$ cat src/rtl/alu_word_packer.sv
// Packs four consecutive payload bytes into a little-endian 32-bit operand
// word and holds it (full) until the consumer pops it.
module alu_word_packer (
  input  logic        clk_i,
  input  logic        rst_i,
  input  logic        clear_i,
  input  logic        push_i,
  input  logic [7:0]  byte_i,
  input  logic        pop_i,
  output logic [31:0] word_o,
  output logic [1:0]  idx_o,
  output logic        full_o
);

  logic [31:0] word_q;
  logic [1:0]  idx_q;
  logic        full_q;

  // NOTE: sequential state uses non-blocking assignments so every flop
  // samples pre-edge values regardless of statement order.
  always_ff @(posedge clk_i) begin
    if (rst_i || clear_i) begin
      word_q <= '0;
      idx_q  <= '0;
      full_q <= 1'b0;
    end else begin
      // Shifting right puts the first byte of a group at bits [7:0].
      if (push_i && !full_q) begin
        word_q <= {byte_i, word_q[31:8]};
        idx_q  <= idx_q + 2'd1;
        if (idx_q == 2'd3) full_q <= 1'b1;
      end
      if (pop_i) full_q <= 1'b0;
    end
  end

  assign word_o = word_q;
  assign idx_o  = idx_q;
  assign full_o = full_q;

endmodule

$ cat config.mk
export PLATFORM = asap7
export DESIGN_NAME = alu_word_packer
export DESIGN_NICKNAME = d
export VERILOG_FILES = /design/src/rtl/alu_word_packer.sv
export SDC_FILE = /design/constraint.sdc
export NUM_CORES = 1
export LEC_CHECK = 0
export BUFFER_PORTS_ARGS = -buffer_cell BUFx4_ASAP7_75t_R
export CORE_ASPECT_RATIO = 0.8
export CORE_MARGIN = 2
export CORE_UTILIZATION = 30
export CORNER = BC
export DETAILED_ROUTE_END_ITERATION = 10
export PLACE_DENSITY = 0.6
export SYNTH_ARGS = -nofsm -noshare
export SYNTH_HDL_FRONTEND = slang
export SYNTH_SLANG_ARGS = --single-unit
$ cat constraint.sdc
# times in ps, capacitances in fF
create_clock -name clk_i -period 283 [get_ports clk_i]
set_clock_uncertainty 20 [all_clocks]
set_input_delay 56.6 -clock clk_i [delete_from_list [all_inputs] [get_ports clk_i]]
set_output_delay 56.6 -clock clk_i [all_outputs]
set_load 10 [all_outputs]
==> summary.txt, run 1 <==
Power
  – Sequential share of power: a little over half
  – Comb pwr share: between 10% and 20%
  – Clk pwr share: 28.4%
  – Net Sw Power: approximately 0.00011 W
  – Pint: 0.000266 W
  – Max VDD drop: 2.56 mV
  – Switching share of power: between 20 and 30%
  – Pwr dens: ~14,000 nW/µm²
  – Total power: 0.000374 W
  – P_leak: ~17 nW

Yosys
  – Syn. warnings: 1
  – Top cells by area, synth: DFFHQNx1 50%, OA211x2 19%, NAND2x1 14%
  – Yosys reg bits: 35
  – Mapped Cells: around 150
  – Sequential cell area fraction in the yosys report: between 40 and 50%
  – Synth cell types: 15
  – Synthesized area: 20.5 µm²
  – Synth top area share: between 40% and 50%
  – Avg Inst Size Synth: roughly 0.13 µm²
  – Post-synth top cells: 36 x INVx1, 35 x DFFHQNx1, 33 x OA211x2, 32 x NAND2x1, 4 x BUFx6f
  – Top cell type by total area after synthesis: DFFHQNx1
  – Ys async rst share: 0%
  – Most used DFF post-synth: DFFHQNx1
  – Count leader, synth: INVx1
  – Syn_nets: roughly 170

Worst setup path
  – Required time worst endpoint: roughly 210 ps
  – Startpoint Class: flop
  – R2r startpoint: full_o
  – Arrival time worst endpoint: between 100 and 150 ps
  – Path depth of the worst reg2reg path: 4
  – Reg2Reg Setup Slack: ~120 ps
  – R2R Path End: word_o[0]
  – Critical path class: reg2out
  – CP endpoint kind: output port
  – Crit. Startpoint: idx_o[0]
  – CP Max Fanout: 3
  – Crit path capture: idx_o[0]

Clock network
  – Worst-Skew Late Latency: about 37 ps
  – CTS Sinks: 35
  – Post-CTS Resized: 0
  – Reg clk slew, reported paths: approximately 23 ps
  – CTS tree: done
  – Clk buf depth: 2
  – Postcts setup bufs: 0
  – CTS root buf: BUFx2
  – Num CTS Buffers: 5
  – H-tree levels: 2
  – Hold buffers post-CTS: 0

STA
  – Max-slew headroom: ~65%
  – Slew at the pin closest to its max-slew limit: 111 ps
  – Period utilization: between 70% and 80%
  – Final hold violations: 0
  – Fin crit period: ~210 ps
  – Final Max Tran Viols: 0
  – RSZ-0062 raised after global routing: false
  – Final setup TNS: 0 ps
  – Final Setup Violations: 0
  – Max Clk Rate: slightly below 5 GHz

Floorplan
  – Die height: roughly 11 µm
  – Site Rows: 26
  – Die W: 13.2 µm
  – IO Count: 48
  – Core area: about 64 µm²
  – Initial Util: a little under a third
  – DIE AREA: around 150 µm²

Routing
  – Vias per inst: ~5.4
  – DR DRC count: 0
  – Detailed Route WL: ~400 µm
  – Vias: 1,380
  – Post-route ant nets: 0
  – Average wire per standard cell: 1.59 µm
  – Starting DRC count in detailed routing: 38
  – TritonRoute pass-1 iters: 3

Place
  – Port bufs: 47
  – Routability cong.: around 0.52
  – Placed cells: between 200 and 250
  – Hpwl dp: just over 300 µm

Layout
  – Final net count: around 210
  – Post-synthesis to final-layout area growth: 30.1%
  – Finished Layout Cells: about 250
  – Share of cells above drive strength 1: approximately 47%
  – ANT cells: 0

Outcome
  – Status: complete, no violations

Global route
  – Total Routing Usage GR: under 10%
  – Largest net degree at the start of global routing: 42
  – Vias in the first global route: about 1,200
  – Total gr overflow: 0
  – First-pass GRT wire length: approximately 640 µm

Run
  – Max Cap Viol: 0

Min path
  – Hold Crit Class: in2reg
placed cells by master (no fill, tap or decap):
master / Yosys / final
BUFx4: 0 / 47
INVx1: 36 / 36
DFFHQNx1: 35 / 35
OA211x2: 33 / 33
NAND2x1: 32 / 32
BUFx2: 3 / 6
BUFx4f: 3 / 2
BUFx3: 0 / 2
NAND2x2: 1 / 1
NOR2x1: 1 / 1
XNOR2x1: 1 / 1
AND2x2: 1 / 1
OR3x1: 1 / 1
OAI21x1: 1 / 1
AND3x2: 1 / 1
AND3x1: 1 / 1
BUFx6f: 4 / 1
area by class of cell:
cell class / count / area (µm²)
Fill cell: 347 / 37.8
Sequential cell: 35 / 10.2
Multi-Input combinational cell: 73 / 7.54
Timing Repair Buffer: 50 / 5.12
Inverter: 36 / 1.57
Tap cell: 52 / 1.52
Clock buffer: 8 / 0.671
worst min path at each step:
stage,start,endpoint,slack [ps],depth (start not counted)
after CTS,byte_i[5],word_o[29],21,2
final,byte_i[4],word_o[28],22,2
after floorplan,idx_o[1],idx_o[1],27,2
after global placement,idx_o[1],idx_o[1],29,2
after global routing,byte_i[6],word_o[30],19,2
after detailed placement,idx_o[1],idx_o[1],29,2
per-layer routing:
| layer | track usage [%] | wire length, µm | up-vias | part of all wire, % |
|---|---|---|---|---|
| M1 | - | - | 577 | - |
| M4 | 3.00 | 58 | 26 | 14 |
| M5 | 1.14 | 19 | 0 | 4.7 |
| M7 | 0 | 0 | - | 0 |
| M6 | 0 | 0 | 0 | 0 |
| M3 | 4.80 | 150 | 79 | 37 |
| M2 | 7.66 | 176 | 698 | 44 |
power by group through the flow:
stage | Clock, W | Sequential [W] | Combinational, W
floorplan | 0 | 0.000205 | 0.0000533
global placement | 0 | 0.000205 | 0.0000712
detailed placement | 0 | 0.000205 | 0.0000711
CTS | 0.000109 | 0.000198 | 0.0000713
global route | 0.000114 | 0.000198 | 0.0000734
finish | 0.000106 | 0.000198 | 0.0000704
logic make-up after synthesis:
| group | count (synthesis) | share of synthesized area, % |
|---|---|---|
| flip-flops | 35 | 49.9 |
| XOR/XNOR | 1 | 0.855 |
| buffers and inverters | 46 | 13.3 |
| AO/OA/AOI/OAI | 34 | 19.4 |
| AND/OR/NAND/NOR | 38 | 16.6 |
worst max-delay path, cell delays in order, from the launching register on:
cell and delay, ps:
DFFHQNx1 46, INVx1 18, BUFx4 29
flip-flops by register name, indices dropped and copies added (netlist names):
| signal | count |
|---|---|
| full_o | 1 |
| word_o | 32 |
| idx_o | 2 |
metrics by stage:
stage | hold WS, ps | instance area [µm²] | setup slack (ps) | utilization (%)
global placement | 28.7 | 26.0 | 70.9 | 40.3
global route | 19.0 | 26.6 | 69.2 | 41.3
floorplan | 27.1 | 20.5 | 124 | -
finish | 22.2 | 26.6 | 75.4 | 41.3
detailed placement | 28.9 | 26.0 | 69.4 | 40.3
CTS | 21.2 | 26.6 | 74.0 | 41.3
Power figures use the tool's default switching activity.
==> run 2, diff against run 1 <==
--- a/config.mk
+++ b/config.mk
@@ -5,13 +5,14 @@
 export SDC_FILE = /design/constraint.sdc
 export NUM_CORES = 1
 export LEC_CHECK = 0
+export ABC_AREA = 1
 export BUFFER_PORTS_ARGS = -buffer_cell BUFx4_ASAP7_75t_R
 export CORE_ASPECT_RATIO = 0.8
 export CORE_MARGIN = 2
 export CORE_UTILIZATION = 30
 export CORNER = BC
 export DETAILED_ROUTE_END_ITERATION = 10
-export PLACE_DENSITY = 0.6
+export PLACE_DENSITY = 0.61
 export SYNTH_ARGS = -nofsm -noshare
 export SYNTH_HDL_FRONTEND = slang
 export SYNTH_SLANG_ARGS = --single-unit
==> constraint.sdc (replaced) <==
# times in ps, capacitances in fF
create_clock -name clk_i -period 170 [get_ports clk_i]
set_clock_uncertainty 20 [all_clocks]
set_input_delay 34 -clock clk_i [delete_from_list [all_inputs] [get_ports clk_i]]
set_output_delay 34 -clock clk_i [all_outputs]
set_load 10 [all_outputs]
==> run 2 against run 1 <==
Setup slack got worse by 72 ps. Die area grew 20%. Sequential cell count stayed put. Routed wire length rose by 19%. Core utilization rose by 1.1 points. Total power up 89%. Register-to-register slack lost 120 ps. Non-clock buffer count is 27 higher. Global-route usage grew 0.066 points. Synthesized cell count grew 25%. Via count up 16%. Count of clock-buffer cells in the layout did not move.
==> summary.txt, run 2 <==
Outcome
  – Status: complete, no violations

Min path
  – HP Start: byte_i[7]
  – Hold endpoint: word_o[31]
  – Hold Crit Class: in2reg
  – Hold path depth: 4 (+2)

Routing
  – Average wire per standard cell: 1.47 µm (-7.6%)
  – Vias per inst: 4.87 (-10%)
  – Post-route ant nets: 0 (unchanged)
  – Starting DRC count in detailed routing: 5 (-87%)
  – DR DRC count: 0 (unchanged)
  – TritonRoute pass-1 iters: 2 (-1)
  – Detailed Route WL: 481 µm (+19%)
  – Vias: 1,598 (+16%)

Place
  – Placed cells: 296 (+20%)
  – Routability cong.: 0.523 (+1.0%)
  – Port bufs: 47 (unchanged)
  – Hpwl dp: 367 µm (+21%)
  – Dpl ws: 9.76 ps (-59.6 ps)

Power
  – Sequential share of power: 46.1% (-6.7 points)
  – Pint: 0.000481 W (+81%)
  – Max VDD drop: 5.76 mV (+120%)
  – Comb pwr share: 25.8% (+7.0 points)
  – Net Sw Power: 0.000225 W (+110%)
  – Pwr dens: 19,600 nW/µm² (+40%)
  – Clk pwr share: 28.1% (-0.3 points)
  – P_leak: 23.9 nW (+38%)
  – Switching share of power: 31.9% (+3.0 points)

Clock network
  – Worst-Skew Late Latency: 38 ps (about the same)
  – CTS Sinks: 35 (unchanged)
  – Reg clk slew, reported paths: 22 ps (about the same)
  – Clk buf depth: 2 (unchanged)
  – CTS tree: done
  – Num CTS Buffers: 5 (unchanged)
  – CTS root buf: BUFx2
  – H-tree levels: 2 (unchanged)

Layout
  – Post-synthesis to final-layout area growth: 34.7%
  – Commonest non-fill, non-tap cell in the layout: NOR2x1
  – Commonest cells after routing, fill and taps aside: 38 x NOR2x1, 34 x DFFHQNx1, 33 x OAI21x1
  – Number of flip-flops under the largest register name: 32 (unchanged)
  – Finished Layout Cells: 328 (+29%)
  – Final net count: 280 (+31%)
  – Share of cells above drive strength 1: 54.1% (+7.6 points)
  – Final core occ: 42.5% (+1.1 points)
  – ANT cells: 0 (unchanged)
  – Layout fillers: 445 (+28%)

Yosys
  – Top cells by area, synth: DFFHQNx1 38%, NOR2x2 16%, OAI21x1 14%
  – Most used DFF post-synth: DFFHQNx1
  – Synth cell types: 13 (-2)
  – Yosys reg bits: 35 (unchanged)
  – Syn_nets: 205 (+23%)
  – Count leader, synth: NOR2x1
  – Mapped Cells: 192 (+25%)
  – Synth top area share: 38.1% (-12 points)
  – Syn. warnings: 1 (unchanged)
  – Sequential cell area fraction in the yosys report: 38.1% (-12 points)
  – Synthesized area: 26.8 µm² (+31%)
  – Ys async rst share: 0% (unchanged)
  – Avg Inst Size Synth: 0.139 µm² (+4.8%)
  – Post-synth top cells: 38 x NOR2x1, 35 x DFFHQNx1, 33 x OAI21x1, 30 x NOR2x2, 21 x INVx2
  – Top cell type by total area after synthesis: DFFHQNx1

Worst setup path
  – Path depth of the worst reg2reg path: 4 (unchanged)
  – Critical path class: reg2out
  – CP endpoint kind: output port
  – Required time worst endpoint: 116 ps (-90 ps)
  – CP Max Fanout: 2 (-1)
  – R2r startpoint: full_o
  – Arrival time worst endpoint: 113 ps (-18 ps)
  – R2R Path End: word_o[0]
  – Startpoint Class: flop
  – Reg2Reg Setup Slack: 3 ps (-115 ps)

STA
  – Final Setup Violations: 0 (unchanged)
  – Max Clk Rate: 5.98 GHz
  – Period utilization: 98.3%
  – Slew at the pin closest to its max-slew limit: 65.5 ps (-46.0 ps)
  – Final Max Tran Viols: 0 (unchanged)
  – Worst setup margin: 2.90 ps (-72.5 ps)
  – RSZ-0062 raised after global routing: true
  – Fin crit period: 167 ps
  – Max-slew headroom: 79.5% (+14 points)
  – Final hold violations: 0 (unchanged)

Floorplan
  – Die height: 12.4 µm (+9.3%)
  – DIE AREA: 181 µm² (+20%)
  – Die W: 14.6 µm (+10%)
  – Site Rows: 30 (+15%)
  – IO Count: 48 (unchanged)
  – Core area: 84.9 µm² (+32%)
  – Initial Util: 31.5% (-0.24 points)

Global route
  – M2 GRT Util: 7.54% (-0.12 points)
  – Vias in the first global route: 1,602 (+29%)
  – Total gr overflow: 0 (unchanged)
  – Gr busiest metal: M2
  – M4 usage: 2.31% (-0.70 points)
  – First-pass GRT wire length: 784 µm (+22%)
  – Global routing usage on M3: 5.97% (+1.2 points)
  – Total Routing Usage GR: 3.41% (+0.066 points)
  – Largest net degree at the start of global routing: 35 (-17%)

Run
  – Max Cap Viol: 0 (unchanged)
[run 2: worst max-delay path, cell delays in order (launching register included)]
cell      delay (ps)
DFFHQNx2          47
INVx2             11
BUFx6f            17
[run 2: cell type report]
class	count	area [µm²]	share of cell area [%]
clock buffers	8	0.744	2.06
inverters	38	2.06	5.71
multi-input cells	110	12.6	35.0
flip-flops and latches	35	10.2	28.4
well taps	60	1.75	4.86
repair buffers	77	8.66	24.0
[run 2: logic make-up (layout without fill, tap and decap cells)]
group / count (synthesis) / in the layout / share of synthesized area (%)
flip-flops: 35 / 35 / 38.1
AND/OR/NAND/NOR: 73 / 73 / 31.0
AO/OA/AOI/OAI: 37 / 37 / 16.1
buffers and inverters: 47 / 123 / 14.8
[run 2: how the worst max path moves through the flow]
| stage | startpoint | end | slack [ps] | depth (start not counted) |
|---|---|---|---|---|
| after floorplan | idx_o[0] | idx_o[1] | 13 | 4 |
| after global placement | push_i | word_o[5] | 11 | 4 |
| after detailed placement | push_i | word_o[13] | 10 | 4 |
| after CTS | word_o[18] | word_o[18] | 0.1 | 2 |
| after global routing | idx_o[0] | idx_o[0] | -3 | 2 |
| final | full_o | full_o | 3 | 2 |
[run 2: through the flow]
stage	TNS (ps)	cell area [µm²]	hold WS [ps]	total power [W]
2_1_floorplan	0	26.8	16.8	0.000476
3_3_place_gp	0	32.0	27.6	0.000502
3_5_place_dp	0	32.0	28.1	0.000503
4_1_cts	0	34.1	0.474	0.000701
5_1_grt	-6.10	36.0	2.71	0.000730
6_report	0	36.0	5.43	0.000706
[run 2: repair_timing]
item	4_1_cts	5_1_grt
endpoints found under the setup margin	28	31
setup buffers	2	12
endpoints found under the hold margin	9	1
resized for setup	35	31
pin swaps	0	0
hold buffers	9	1
[run 2: power by group through the flow]
stage | clock network (W) | logic, W | registers, W
2_1_floorplan | 0 | 0.000138 | 0.000338
3_3_place_gp | 0 | 0.000164 | 0.000338
3_5_place_dp | 0 | 0.000165 | 0.000338
4_1_cts | 0.000202 | 0.000173 | 0.000325
5_1_grt | 0.000214 | 0.000190 | 0.000326
6_report | 0.000198 | 0.000182 | 0.000326
[run 2: layer usage]
| layer | up-vias | routed length [µm] |
|---|---|---|
| M7 | - | 0 |
| M6 | 0 | 0 |
| M5 | 0 | 20 |
| M4 | 28 | 52 |
| M3 | 71 | 205 |
| M2 | 784 | 203 |
| M1 | 715 | - |
